==> config.mk <==
export PLATFORM = ihp-sg13g2
export DESIGN_NAME = pulpemu_rst_seq
export DESIGN_NICKNAME = d
export VERILOG_FILES = /design/src/rtl/pulpemu_rst_seq.sv
export SDC_FILE = /design/constraint.sdc
export NUM_CORES = 1
export LEC_CHECK = 0
export ABC_AREA = 1
export BUFFER_PORTS_ARGS = -buffer_cell sg13g2_buf_2
export CORE_ASPECT_RATIO = 0.8
export CORE_UTILIZATION = 40
export CTS_BUF_LIST = sg13g2_buf_8
export CTS_CLUSTER_DIAMETER = 60
export CTS_CLUSTER_SIZE = 8
export DETAILED_ROUTE_END_ITERATION = 12
export PLACE_DENSITY = 0.56
export SLEW_MARGIN = 25
export SYNTH_ARGS = -nofsm -noshare
export SYNTH_HDL_FRONTEND = slang
export SYNTH_SLANG_ARGS = --single-unit
==> constraint.sdc <==
create_clock -name ref_clk -period 2.3 [get_ports ref_clk]
set_input_delay 0.23 -clock ref_clk [delete_from_list [all_inputs] [get_ports ref_clk]]
set_output_delay 0.23 -clock ref_clk [all_outputs]
set_load 0.01 [all_outputs]
==> src/rtl/pulpemu_rst_seq.sv <==
// Staged reset sequencer: releases N_DOMAINS active-low resets in order once MMCM lock is stable.
// Define PULPEMU_RST_SW_REQ_EN to honour sw_reset_req_i; otherwise the request input is ignored.
module pulpemu_rst_seq #(
  parameter int N_DOMAINS       = 3,
  parameter int DEBOUNCE_CYCLES = 1024,
  parameter int STAGE_GAP       = 16,
  parameter int SYNC_STAGES     = 2
) (
  input  logic                 ref_clk,
  input  logic                 pad_reset,
  input  logic                 clk_locked_i,
  input  logic                 sw_reset_req_i,
  output logic [N_DOMAINS-1:0] rst_no,
  output logic                 busy_o,
  output logic [1:0]           state_o,
  output logic [7:0]           reset_count_o
);

  localparam int DBW = $clog2(DEBOUNCE_CYCLES);
  localparam int GW  = $clog2(STAGE_GAP);
  localparam int IW  = (N_DOMAINS > 1) ? $clog2(N_DOMAINS) : 1;

  localparam logic [DBW-1:0] DEB_LAST   = DBW'(DEBOUNCE_CYCLES - 1);
  localparam logic [GW-1:0]  GAP_LAST   = GW'(STAGE_GAP - 1);
  localparam logic [IW-1:0]  STAGE_LAST = IW'(N_DOMAINS - 1);

  localparam logic [1:0] S_HOLD    = 2'b00;
  localparam logic [1:0] S_RELEASE = 2'b01;
  localparam logic [1:0] S_RUN     = 2'b10;
  localparam logic [1:0] S_ASSERT  = 2'b11;

  logic [SYNC_STAGES-1:0] rst_sync;
  logic [SYNC_STAGES-1:0] lock_sync;
  logic                   rst;
  logic                   lock_s;
  logic                   sw_req;
  logic                   abort;

  logic [1:0]     state;
  logic [DBW-1:0] deb_cnt;
  logic [GW-1:0]  gap_cnt;
  logic [IW-1:0]  stage;

  // Internal reset asserts with pad_reset and releases SYNC_STAGES edges later.
  always_ff @(posedge ref_clk or posedge pad_reset) begin
    if (pad_reset) begin
      rst_sync <= '1;
    end else begin
      rst_sync <= {rst_sync[SYNC_STAGES-2:0], 1'b0};
    end
  end

  assign rst = rst_sync[SYNC_STAGES-1];

  always_ff @(posedge ref_clk or posedge rst) begin
    if (rst) begin
      lock_sync <= '0;
    end else begin
      lock_sync <= {lock_sync[SYNC_STAGES-2:0], clk_locked_i};
    end
  end

  assign lock_s = lock_sync[SYNC_STAGES-1];

`ifdef PULPEMU_RST_SW_REQ_EN
  assign sw_req = sw_reset_req_i;
`else
  assign sw_req = sw_reset_req_i & 1'b0;
`endif

  assign abort = !lock_s || sw_req;

  // Abort beats a same-cycle domain release, and lock loss plus a request count once.
  always_ff @(posedge ref_clk or posedge rst) begin
    if (rst) begin
      state         <= S_HOLD;
      deb_cnt       <= '0;
      gap_cnt       <= '0;
      stage         <= '0;
      rst_no        <= '0;
      reset_count_o <= '0;
    end else begin
      case (state)
        S_HOLD: begin
          if (abort) begin
            deb_cnt <= '0;
          end else if (deb_cnt == DEB_LAST) begin
            deb_cnt <= '0;
            gap_cnt <= '0;
            stage   <= '0;
            state   <= S_RELEASE;
          end else begin
            deb_cnt <= deb_cnt + DBW'(1);
          end
        end
        S_RELEASE, S_RUN: begin
          if (abort) begin
            state   <= S_ASSERT;
            rst_no  <= '0;
            gap_cnt <= '0;
            stage   <= '0;
            if (reset_count_o != 8'hFF) begin
              reset_count_o <= reset_count_o + 8'd1;
            end
          end else if (state == S_RELEASE) begin
            if (gap_cnt == GAP_LAST) begin
              gap_cnt <= '0;
              rst_no  <= rst_no | (N_DOMAINS'(1) << stage);
              if (stage == STAGE_LAST) begin
                stage <= '0;
                state <= S_RUN;
              end else begin
                stage <= stage + IW'(1);
              end
            end else begin
              gap_cnt <= gap_cnt + GW'(1);
            end
          end
        end
        default: begin
          if (gap_cnt == GAP_LAST) begin
            gap_cnt <= '0;
            deb_cnt <= '0;
            state   <= S_HOLD;
          end else begin
            gap_cnt <= gap_cnt + GW'(1);
          end
        end
      endcase
    end
  end

  assign state_o = state;
  assign busy_o  = (state != S_RUN);

endmodule

==> results of run 1 <==
==> flip-flops by register name (all words and copies together) (netlist names) <==
register / flops
lock_sync: 2
deb_cnt: 10
rst_no: 3
stage: 2
reset_count_o: 8
rst_sync: 2
gap_cnt: 4
state_o: 2
==> critical path, stage by stage (launching register included) <==
cell	delay, ps
dfrbpq_1	260
xor2_1	190
inv_1	80
nor2_2	120
nand2_1	120
nand2_2	110
nand2_1	80
xnor2_1	100
==> cell type report <==
cell class | instances | area share [%]
flip-flops and latches | 33 | 48.7
multi-input cells | 117 | 32.7
clock buffers | 9 | 6.40
inverters | 34 | 5.58
repair buffers | 20 | 5.25
clock inverters | 7 | 1.15
tie cells | 1 | 0.219
==> cell families (layout without fill, tap and decap cells) <==
| family | count (synthesis) | after routing | share of synthesized area (%) |
|---|---|---|---|
| other | 1 | 1 | 0.251 |
| AO/OA/AOI/OAI | 27 | 27 | 8.71 |
| AND/OR/NAND/NOR | 81 | 81 | 24.3 |
| XOR/XNOR | 9 | 9 | 4.51 |
| buffers and inverters | 34 | 70 | 6.40 |
| flip-flops | 33 | 33 | 55.9 |
==> metal layers <==
layer   GRT usage, %  wire length [µm]
Metal5             0                 0
Metal3          6.95              1830
Metal2          13.1              2510
Metal4             0                57
==> Yosys cell counts (2+ instances only) <==
| cell type | count | area (µm²) |
|---|---|---|
| nor3_1 | 5 | 45.4 |
| nand2_1 | 30 | 218 |
| nand4_1 | 5 | 54.4 |
| nand3_1 | 11 | 99.8 |
| nor2_1 | 14 | 102 |
| nor2_2 | 3 | 32.7 |
| xnor2_1 | 7 | 102 |
| nand2b_1 | 3 | 27.2 |
| a22oi_1 | 2 | 21.7 |
| nand2_2 | 5 | 54.4 |
| o21ai_1 | 12 | 109 |
| nor3_2 | 2 | 32.7 |
| dfrbpq_1 | 33 | 1620 |
| a21oi_1 | 12 | 109 |
| xor2_1 | 2 | 29.0 |
| inv_1 | 34 | 185 |
==> power by group through the flow <==
stage,clock network [µW],registers [µW],logic [µW]
global placement,0,820,34.5
floorplan,0,824,22.6
finish,465,815,36.5
detailed placement,0,821,37.3
global route,501,816,42.3
CTS,475,815,37.4
==> final timing paths <==
kind,from,to,slack [ps],cells after the start
setup reg to reg,state_o[1],reset_count_o[4],1130,7
setup / recovery,state_o[1],reset_count_o[4],1130,7
min in group asynchronous,pad_reset,rst_sync[0],280,2
max in group asynchronous,rst_sync[1],state_o[1],1460,2
hold / removal,clk_locked_i,lock_sync[0],150,1
hold reg to reg,lock_sync[0],lock_sync[1],190,0
==> metrics by stage <==
stage	instance area, µm²	util (%)
after global routing	3320	48.9
after floorplan	2890	-
after global placement	3070	45.2
final	3320	48.9
after CTS	3320	48.9
after detailed placement	3070	45.2
==> reports/qor.yml, run 1 <==
placed_design:
  place_inst: 205
  hpwl_mm: 3.33
  gp_congestion: 0.461
  pre_cts_ws_ps: 1110
  portBuffers: 16
layout:
  regArea_um2: 1620
  area_growth_pct: 14.7
  nets: 220
  final_common_cell: "inv_1"
  fillerInstances: 413
  stdcell_count: 221
  drive_above_1_share_pct: 16.7
  final_cell_mix: "41 x inv_1, 33 x dfrbpq_1, 30 x nand2_1"
  n_antenna_cell: 0
  multi_input_area_um2: 1090
clocking:
  cts_root_buffer: "buf_8"
  h-tree-depth: 3
  cts_hold_buf: 0
  cts_buffers: 9
  clk_latency_ps: 170
  clk_path_buf_depth: 2
  clk_pin_slew_ps: 30
  clock-sinks: 33
  cts_setup_buffers: 0
  cts_tree: "built"
  ctsResizeCount: 0
power_and_ir_drop:
  p_sw_uw: 203
  power.total_uw: 1320
  switching_share_pct: 15.4
  irDropWorstVdd_uv: 2250
  power_frac_clock_pct: 35.3
  pwr-share-comb_pct: 2.8
  p_seq_share_pct: 61.9
  p_int_uw: 1110
  power_leakage_uw: 0.230
  p_per_area_nw_per_um2: 397
die:
  well_tap_count: 0
  rows: 19
  dieArea_um2: 14500
  core_area_um2: 6790
  ios: 18
  die_h_um: 111
  die_w_um: 130
  start_util_pct: 42.6
sta:
  setup_viol: 0
  min_period_ps: 1170
  slew_violations: 0
  clock_skew_ps: 1.66
  fmax_mhz: 852
  holdWs_ps: 147
  slew_headroom_pct: 84.8
  layout_setup_ws_ps: 1130
  tightest_slew_ps: 382
  drv_fanout: 0
  post-route-period-util_pct: 51.0
  rsz0062_at_grt: "false"
  hold_violations: 0
  fin_setup_tns_ps: 0
critical_path:
  end_kind: "register"
  start_kind: "register"
  crit_arrival_ps: 1230
  critical_path_class: "reg2reg"
  path_max_fanout: 8
  cp_data_required_time_ps: 2350
logic_synthesis:
  synth_area_um2: 2890
  synthesis.nets: 189
  synth_cells: 185
  dominantRegCellSynth: "dfrbpq_1"
  ys_ff_latch: 33
  yosys_warnings: 1
  syn_area_per_cell_um2: 15.6
  ys_seq_area_share_pct: 55.9
  yosys.cell_types.count: 21
global_routing:
  grtUsageTotal_pct: 4.78
  grt_antenna_before_repair: 0
  grt_pass1_vias: 1255
  grt_overflow: 0
  grt_max_degree: 9
  grt_pass1_wl_mm: 7.42
route:
  wl_per_cell_um: 19.9
  vias: 1226
  drcViolationCount: 0
  antenna_left: 0
  first_pass_iters: 4
  vias_per_cell: 5.55
  finalWirelength_mm: 4.40
  initialDrtViolationCount: 161
flow_run:
  cap_violations: 0
min_path:
  hp-class: "in2reg"
run_status:
  run_status: "complete, no violations"
Power figures use the tool's default switching activity.
==> run 2, diff against run 1 <==
--- a/config.mk
+++ b/config.mk
@@ -5,7 +5,7 @@
 export SDC_FILE = /design/constraint.sdc
 export NUM_CORES = 1
 export LEC_CHECK = 0
-export ABC_AREA = 1
+export ABC_AREA = 0
 export BUFFER_PORTS_ARGS = -buffer_cell sg13g2_buf_2
 export CORE_ASPECT_RATIO = 0.8
 export CORE_UTILIZATION = 40
==> constraint.sdc (replaced) <==
create_clock -name ref_clk -period 1.1 [get_ports ref_clk]
set_input_delay 0.11 -clock ref_clk [delete_from_list [all_inputs] [get_ports ref_clk]]
set_output_delay 0.11 -clock ref_clk [all_outputs]
set_load 0.01 [all_outputs]
==> run 2 against run 1 <==
Against the previous run:
- hold slack lost 110 ps
- critical endpoint is now reset_count_o[6]
- largest power group unchanged
- utilization increased by 0.11 points
- clock-buffer cell count unchanged
- critical path type unchanged
==> reports/qor.yml, run 2 <==
run_status:
  run_status: "complete, no violations"
global_routing:
  grtUsageTotal_pct: 5.15  # +0.37 points
  grt_pass1_vias: 1391  # +11%
  grt_antenna_before_repair: 0  # unchanged
  grt_overflow: 0  # unchanged
  grt_max_degree: 9  # unchanged
  grt_pass1_wl_mm: 8.19  # +10%
logic_synthesis:
  synth_commonest_cells: "33 x dfrbpq_1, 22 x o21ai_1, 13 x a21oi_1, 12 x inv_1, 10 x nand2_1"
  ys_seq_area_share_pct: 54.4  # -1.5 points
  yosysMostFrequentCell: "dfrbpq_1"
  yosys_warnings: 1  # unchanged
  yosys.cell_types.count: 27  # +29%
  yosysTopAreaCell: "dfrbpq_1"
  ys_ff_latch: 33  # unchanged
  synth_top_area_share_pct: 54.4  # -1.5 points
  ys_top_cells_by_area: "dfrbpq_1 54%, o21ai_1 6.7%, a21oi_1 4.0%, a21o_1 3.4%, and4_1 2.9%"
  synth_area_um2: 2970  # +2.7%
  synth_cells: 171  # -7.6%
  dominantRegCellSynth: "dfrbpq_1"
  syn_area_per_cell_um2: 17.4  # +11%
  synthesis.nets: 175  # -7.4%
power_and_ir_drop:
  power_leakage_uw: 0.250  # +8.7%
  p_per_area_nw_per_um2: 748  # +89%
  irDropWorstVdd_uv: 3580  # +59%
placed_design:
  hpwl_mm: 3.82  # +15%
  place_inst: 207  # +0.98%
  gp_congestion: 0.482  # +4.6%
  portBuffers: 16  # unchanged
critical_path:
  cp_data_required_time_ps: 1150  # -1200 ps
  cp-startpoint: "state_o[0]"
  crit_family: "simple AND/OR/NAND/NOR gates"
  critical_path_class: "reg2reg"
  end_kind: "register"
  start_kind: "register"
  crit_top_cell: "and3_1"
  path_max_fanout: 8  # unchanged
  path_buf_inv: 0  # -1
  crit_arrival_ps: 1070  # -160 ps
  slowest_stage: "dfrbpq_1"
  cpPeakStageDelay_ps: 280  # +20 ps
  r2r-start: "state_o[0]"
  worstPathCellList: "xor2_1, and3_1, and3_1, mux2_1"
layout:
  final_cell_mix: "32 x dfrbpq_1, 23 x buf_1, 22 x o21ai_1"
  area_growth_pct: 19.6
  n_antenna_cell: 0  # unchanged
  max_flop_register: "deb_cnt"
  final_common_cell: "dfrbpq_1"
  multi_input_area_um2: 1280  # +18%
  fillerInstances: 418  # +1.2%
  drive_above_1_share_pct: 16.1  # -0.67 points
  largest_reg_flops: 10  # unchanged
  nets: 223  # +1.4%
  top_regs: "deb_cnt (10), reset_count_o (8), gap_cnt (4)"
  regArea_um2: 1620  # +0.11%
  stdcell_count: 224  # +1.4%
clocking:
  cts_root_buffer: "buf_8"
  h-tree-depth: 3  # unchanged
  cts_buffers: 9  # unchanged
  clk_pin_slew_ps: 30  # about the same
  cts_hold_buf: 0  # unchanged
  clk_latency_ps: 170  # about the same
  clk_path_buf_depth: 2  # unchanged
  cts_tree: "built"
  clock-sinks: 33  # unchanged
die:
  ios: 18  # unchanged
  well_tap_count: 0  # unchanged
  dieArea_um2: 14700  # +1.9%
  start_util_pct: 40.9  # -1.7 points
  die_h_um: 112  # +0.91%
  rows: 20  # +1
  core_area_um2: 7260  # +6.9%
  die_w_um: 131  # +0.98%
route:
  finalWirelength_mm: 5.08  # +16%
  first_pass_iters: 4  # unchanged
  antenna_left: 0  # unchanged
  drcViolationCount: 0  # unchanged
  vias_per_cell: 6.25  # +13%
  wl_per_cell_um: 22.7  # +14%
  initialDrtViolationCount: 109  # -32%
  vias: 1401  # +14%
sta:
  hold_violations: 0  # unchanged
  rsz0062_at_grt: "false"
  slew_violations: 0  # unchanged
  fmax_mhz: 978  # +15%
  clock_skew_ps: 1.82  # +0.156 ps
  min_period_ps: 1020  # -151 ps
  post-route-period-util_pct: 93.0  # +42 points
  drv_fanout: 0  # unchanged
  slew_headroom_pct: 90.6  # +5.8 points
  setup_viol: 0  # unchanged
  fin_setup_tns_ps: 0  # unchanged
  tightest_slew_ps: 236  # -145 ps
min_path:
  hp-class: "in2reg"
  hp-start: "clk_locked_i"
flow_run:
  cap_violations: 0  # unchanged
==> run 2: cell types whose count changed after synthesis, sizes merged, moves of 3 or more <==
cell,change
a21o,+7
and2,+3
and3,+4
and4,+6
buf,+4
inv,-22
mux2,+3
nand2,-25
nand2b,+3
nand3,-5
nor2,-8
nor4,+4
o21ai,+10
xnor2,-6
==> run 2: layer usage <==
metal,track usage (%),vias up,routed length [µm]
Metal1,-,742,-
Metal2,12.7,625,2590
Metal3,8.48,34,2340
Metal4,0,0,153
Metal5,0,-,0
==> run 2: power breakdown <==
| group | switching [µW] | total, µW | internal, µW |
|---|---|---|---|
| Clock | 343 | 961 | 618 |
| Sequential | 6.51 | 1640 | 1640 |
| Combinational | 36.9 | 56.0 | 19.1 |
==> run 2: metrics by stage <==
step | cell area (µm²) | power [µW] | util [%] | worst slack, ps | hold slack (ps)
floorplan | 2970 | 1690 | - | 65.2 | 142
global placement | 3240 | 1710 | 44.7 | 68.8 | 185
detailed placement | 3240 | 1710 | 44.7 | 39.5 | 184
CTS | 3490 | 2680 | 48.1 | 27.3 | 23.5
global route | 3550 | 2740 | 49.0 | 3.30 | 17.6
finish | 3550 | 2660 | 49.0 | 77.3 | 34.4
==> run 2: cell type report <==
type,count,share of cell area [%]
clock inverters,7,1.07
flip-flops and latches,33,45.5
tie cells,1,0.204
repair buffers,41,9.29
clock buffers,9,5.97
multi-input cells,121,36.1
inverters,12,1.84
==> run 2: logic make-up after synthesis <==
| group | share of synthesized area (%) |
|---|---|
| xor+xnor | 2.44 |
| compound gates | 15.7 |
| other cells | 0.244 |
| buf+inv | 3.91 |
| mux | 1.83 |
| flops | 54.4 |
| simple gates | 21.5 |
==> run 2: timing repair <==
item,in CTS,in global routing
endpoints found under the setup margin,0,14
setup buffers,0,1
gates resized for setup,0,9
==> run 2: path summary, 6_finish.rpt <==
check	end	slack, ps	cells past startpoint
hold reg to reg	lock_sync[1]	190	0
max in group asynchronous	reset_count_o[0]	400	1
setup / recovery	reset_count_o[6]	80	4
hold / removal	lock_sync[0]	30	1
setup reg to reg	reset_count_o[6]	80	4
min in group asynchronous	rst_sync[0]	160	2
==> run 3, diff against run 2 <==
--- a/config.mk
+++ b/config.mk
@@ -13,6 +13,7 @@
 export CTS_CLUSTER_DIAMETER = 60
 export CTS_CLUSTER_SIZE = 8
 export DETAILED_ROUTE_END_ITERATION = 12
+export GPL_ROUTABILITY_DRIVEN = 0
 export PLACE_DENSITY = 0.56
 export SLEW_MARGIN = 25
 export SYNTH_ARGS = -nofsm -noshare
==> constraint.sdc (replaced) <==
create_clock -name ref_clk -period 0.95 [get_ports ref_clk]
set_input_delay 0.095 -clock ref_clk [delete_from_list [all_inputs] [get_ports ref_clk]]
set_output_delay 0.095 -clock ref_clk [all_outputs]
set_load 0.01 [all_outputs]
==> run 3 against run 2 <==
Against the previous run:
- register-to-register slack worse by 80 ps
- first-iteration DRC count is 55% lower
- global-route usage up 0.22 points
- via count up 10%
- clock power rose by 18%
- die area unchanged
- the run now ends with negative setup slack unresolved
- sequential share of layout area down 4.0 points
- setup slack worse by 80 ps
==> reports/qor.yml, run 3 (synthesis gave the netlist of run 2 again) <==
die:
  rows: 20  # unchanged
  start_util_pct: 40.9  # unchanged
  die_w_um: 131  # unchanged
  well_tap_count: 0  # unchanged
  dieArea_um2: 14700  # unchanged
  core_area_um2: 7260  # unchanged
  die_h_um: 112  # unchanged
  ios: 18  # unchanged
route:
  initialDrtViolationCount: 49  # -55%
  wl_per_cell_um: 20.9  # -7.7%
  finalWirelength_mm: 5.44  # +7.1%
  antenna_left: 0  # unchanged
  vias: 1541  # +10%
  first_pass_iters: 4  # unchanged
  drcViolationCount: 0  # unchanged
  vias_per_cell: 5.93  # -5.2%
clocking:
  clock-sinks: 33  # unchanged
  clk_pin_slew_ps: 30  # about the same
  cts_root_buffer: "buf_8"
  cts_buffers: 9  # unchanged
  cts_tree: "built"
  clk_latency_ps: 170  # about the same
  clk_path_buf_depth: 2  # unchanged
  h-tree-depth: 3  # unchanged
sta:
  post-route-period-util_pct: 100  # +7.3 points
  slew_headroom_pct: 92.4  # +1.8 points
  clock_skew_ps: 2.54  # +0.722 ps
  slew_violations: 0  # unchanged
  hold_violations: 0  # unchanged
  layout_setup_ws_ps: -2.80  # -80.1 ps
  fmax_mhz: 1050  # +7.3%
  drv_fanout: 0  # unchanged
  min_period_ps: 953  # -69.9 ps
  setup_viol: 3  # +3
  rsz0062_at_grt: "true"
  tightest_slew_ps: 191  # -45.3 ps
flow_run:
  cap_violations: 0  # unchanged
layout:
  n_antenna_cell: 0  # unchanged
  top_regs: "deb_cnt (10), reset_count_o (8), gap_cnt (4)"
  final_common_cell: "buf_1"
  max_flop_register: "deb_cnt"
  stdcell_count: 260  # +16%
  design_area_um2: 3940  # +11%
  largest_reg_flops: 10  # unchanged
  nets: 259  # +16%
  area_growth_pct: 32.7
  final_cell_mix: "44 x buf_1, 29 x buf_2, 22 x o21ai_1, 22 x dfrbpq_1, 19 x inv_1"
  drive_above_1_share_pct: 26.2  # +10 points
critical_path:
  start_kind: "register"
  crit_arrival_ps: 990  # -80 ps
  cp_data_required_time_ps: 990  # -160 ps
  cp-startpoint: "deb_cnt[0]"
  path_max_fanout: 3  # -5
  end_kind: "register"
  r2r-start: "deb_cnt[0]"
  critical_path_class: "reg2reg"
placed_design:
  pre_cts_ws_ps: -55.8  # -95.3 ps
  hpwl_mm: 3.98  # +4.3%
  portBuffers: 16  # unchanged
  dpl_cell_area_um2: 3510  # +8.2%
  place_inst: 235  # +14%
global_routing:
  grt_antenna_before_repair: 0  # unchanged
  grt_max_degree: 9  # unchanged
  grt_pass1_vias: 1479  # +6.3%
  grtUsageTotal_pct: 5.37  # +0.22 points
  grt_pass1_wl_mm: 8.70  # +6.2%
  grt_overflow: 0  # unchanged
min_path:
  hp-class: "in2reg"
  hp-start: "clk_locked_i"
run_status:
  run_status: "finished, violations left"
  violations: "negative setup slack"
power_and_ir_drop:
  irDropWorstVdd_uv: 5980  # +67%
  p_per_area_nw_per_um2: 791  # +5.7%
  power_leakage_uw: 0.231  # -7.6%
## run 3: changes by cell type in the layout (fill, tap and decap cells not counted), moves of 2 or more
cell | before | now
nor4_1 | 3 | 0
buf_1 | 23 | 44
dfrbpq_2 | 1 | 11
nand2_2 | 0 | 2
buf_2 | 18 | 29
nand2_1 | 10 | 8
dfrbpq_1 | 32 | 22
nor4_2 | 1 | 4
buf_4 | 0 | 2
buf_8 | 9 | 11
## run 3: final cells by class
type,instances,area [µm²]
fillers,402,3310
clock buffers,9,212
repair buffers,77,659
flip-flops and latches,33,1640
inverters,12,65.3
tie cells,1,7.26
clock inverters,7,38.1
multi-input cells,121,1330
## run 3: power by group
part           internal, µW  switching, µW
sequential             1900           8.18
clock                   716            413
combinational          36.4           46.2
total                  2650            468
## run 3: per-layer routing
layer   vias to the layer above  track usage [%]  wire length (µm)
Metal1                      813                -                 -
Metal4                        0                0               176
Metal2                      683             14.3              2940
Metal3                       45             8.07              2330
Metal5                        -                0                 0
## run 3: through the flow
step	total power [µW]	hold slack (ps)	utilization, %	setup TNS [ps]
floorplan	1960	127	-	-120
global placement	1990	187	48.4	-54.4
detailed placement	1990	191	48.4	-238
CTS	3140	8.17	52.6	-77.2
global route	3210	4.16	54.4	-346
finish	3120	15.4	54.4	-3.54
## run 3: path summary, 6_finish.rpt
check	end	slack, ps	depth (start not counted)
min in group asynchronous	rst_sync[0]	140	2
max reg2reg	gap_cnt[1]	-3	4
max in group asynchronous	gap_cnt[0]	300	2
max	gap_cnt[1]	-3	4
min	lock_sync[0]	20	1
min reg2reg	rst_sync[1]	200	0
## run 3: what timing repair did
action | 4_1_cts | 5_1_grt
setup buffers | 2 | 8
setup endpoints to repair | 11 | 25
resized for setup | 8 | 21
pin swaps | 7 | 14
endpoints found under the hold margin | 0 | 0
hold buffers | 0 | 0
## run 3: worst max-delay path: stages, from the launching register on
cell and delay [ps]:
dfrbpq_2 180, nand4_1 150, or4_1 210, o21ai_1 180, a21oi_1 100
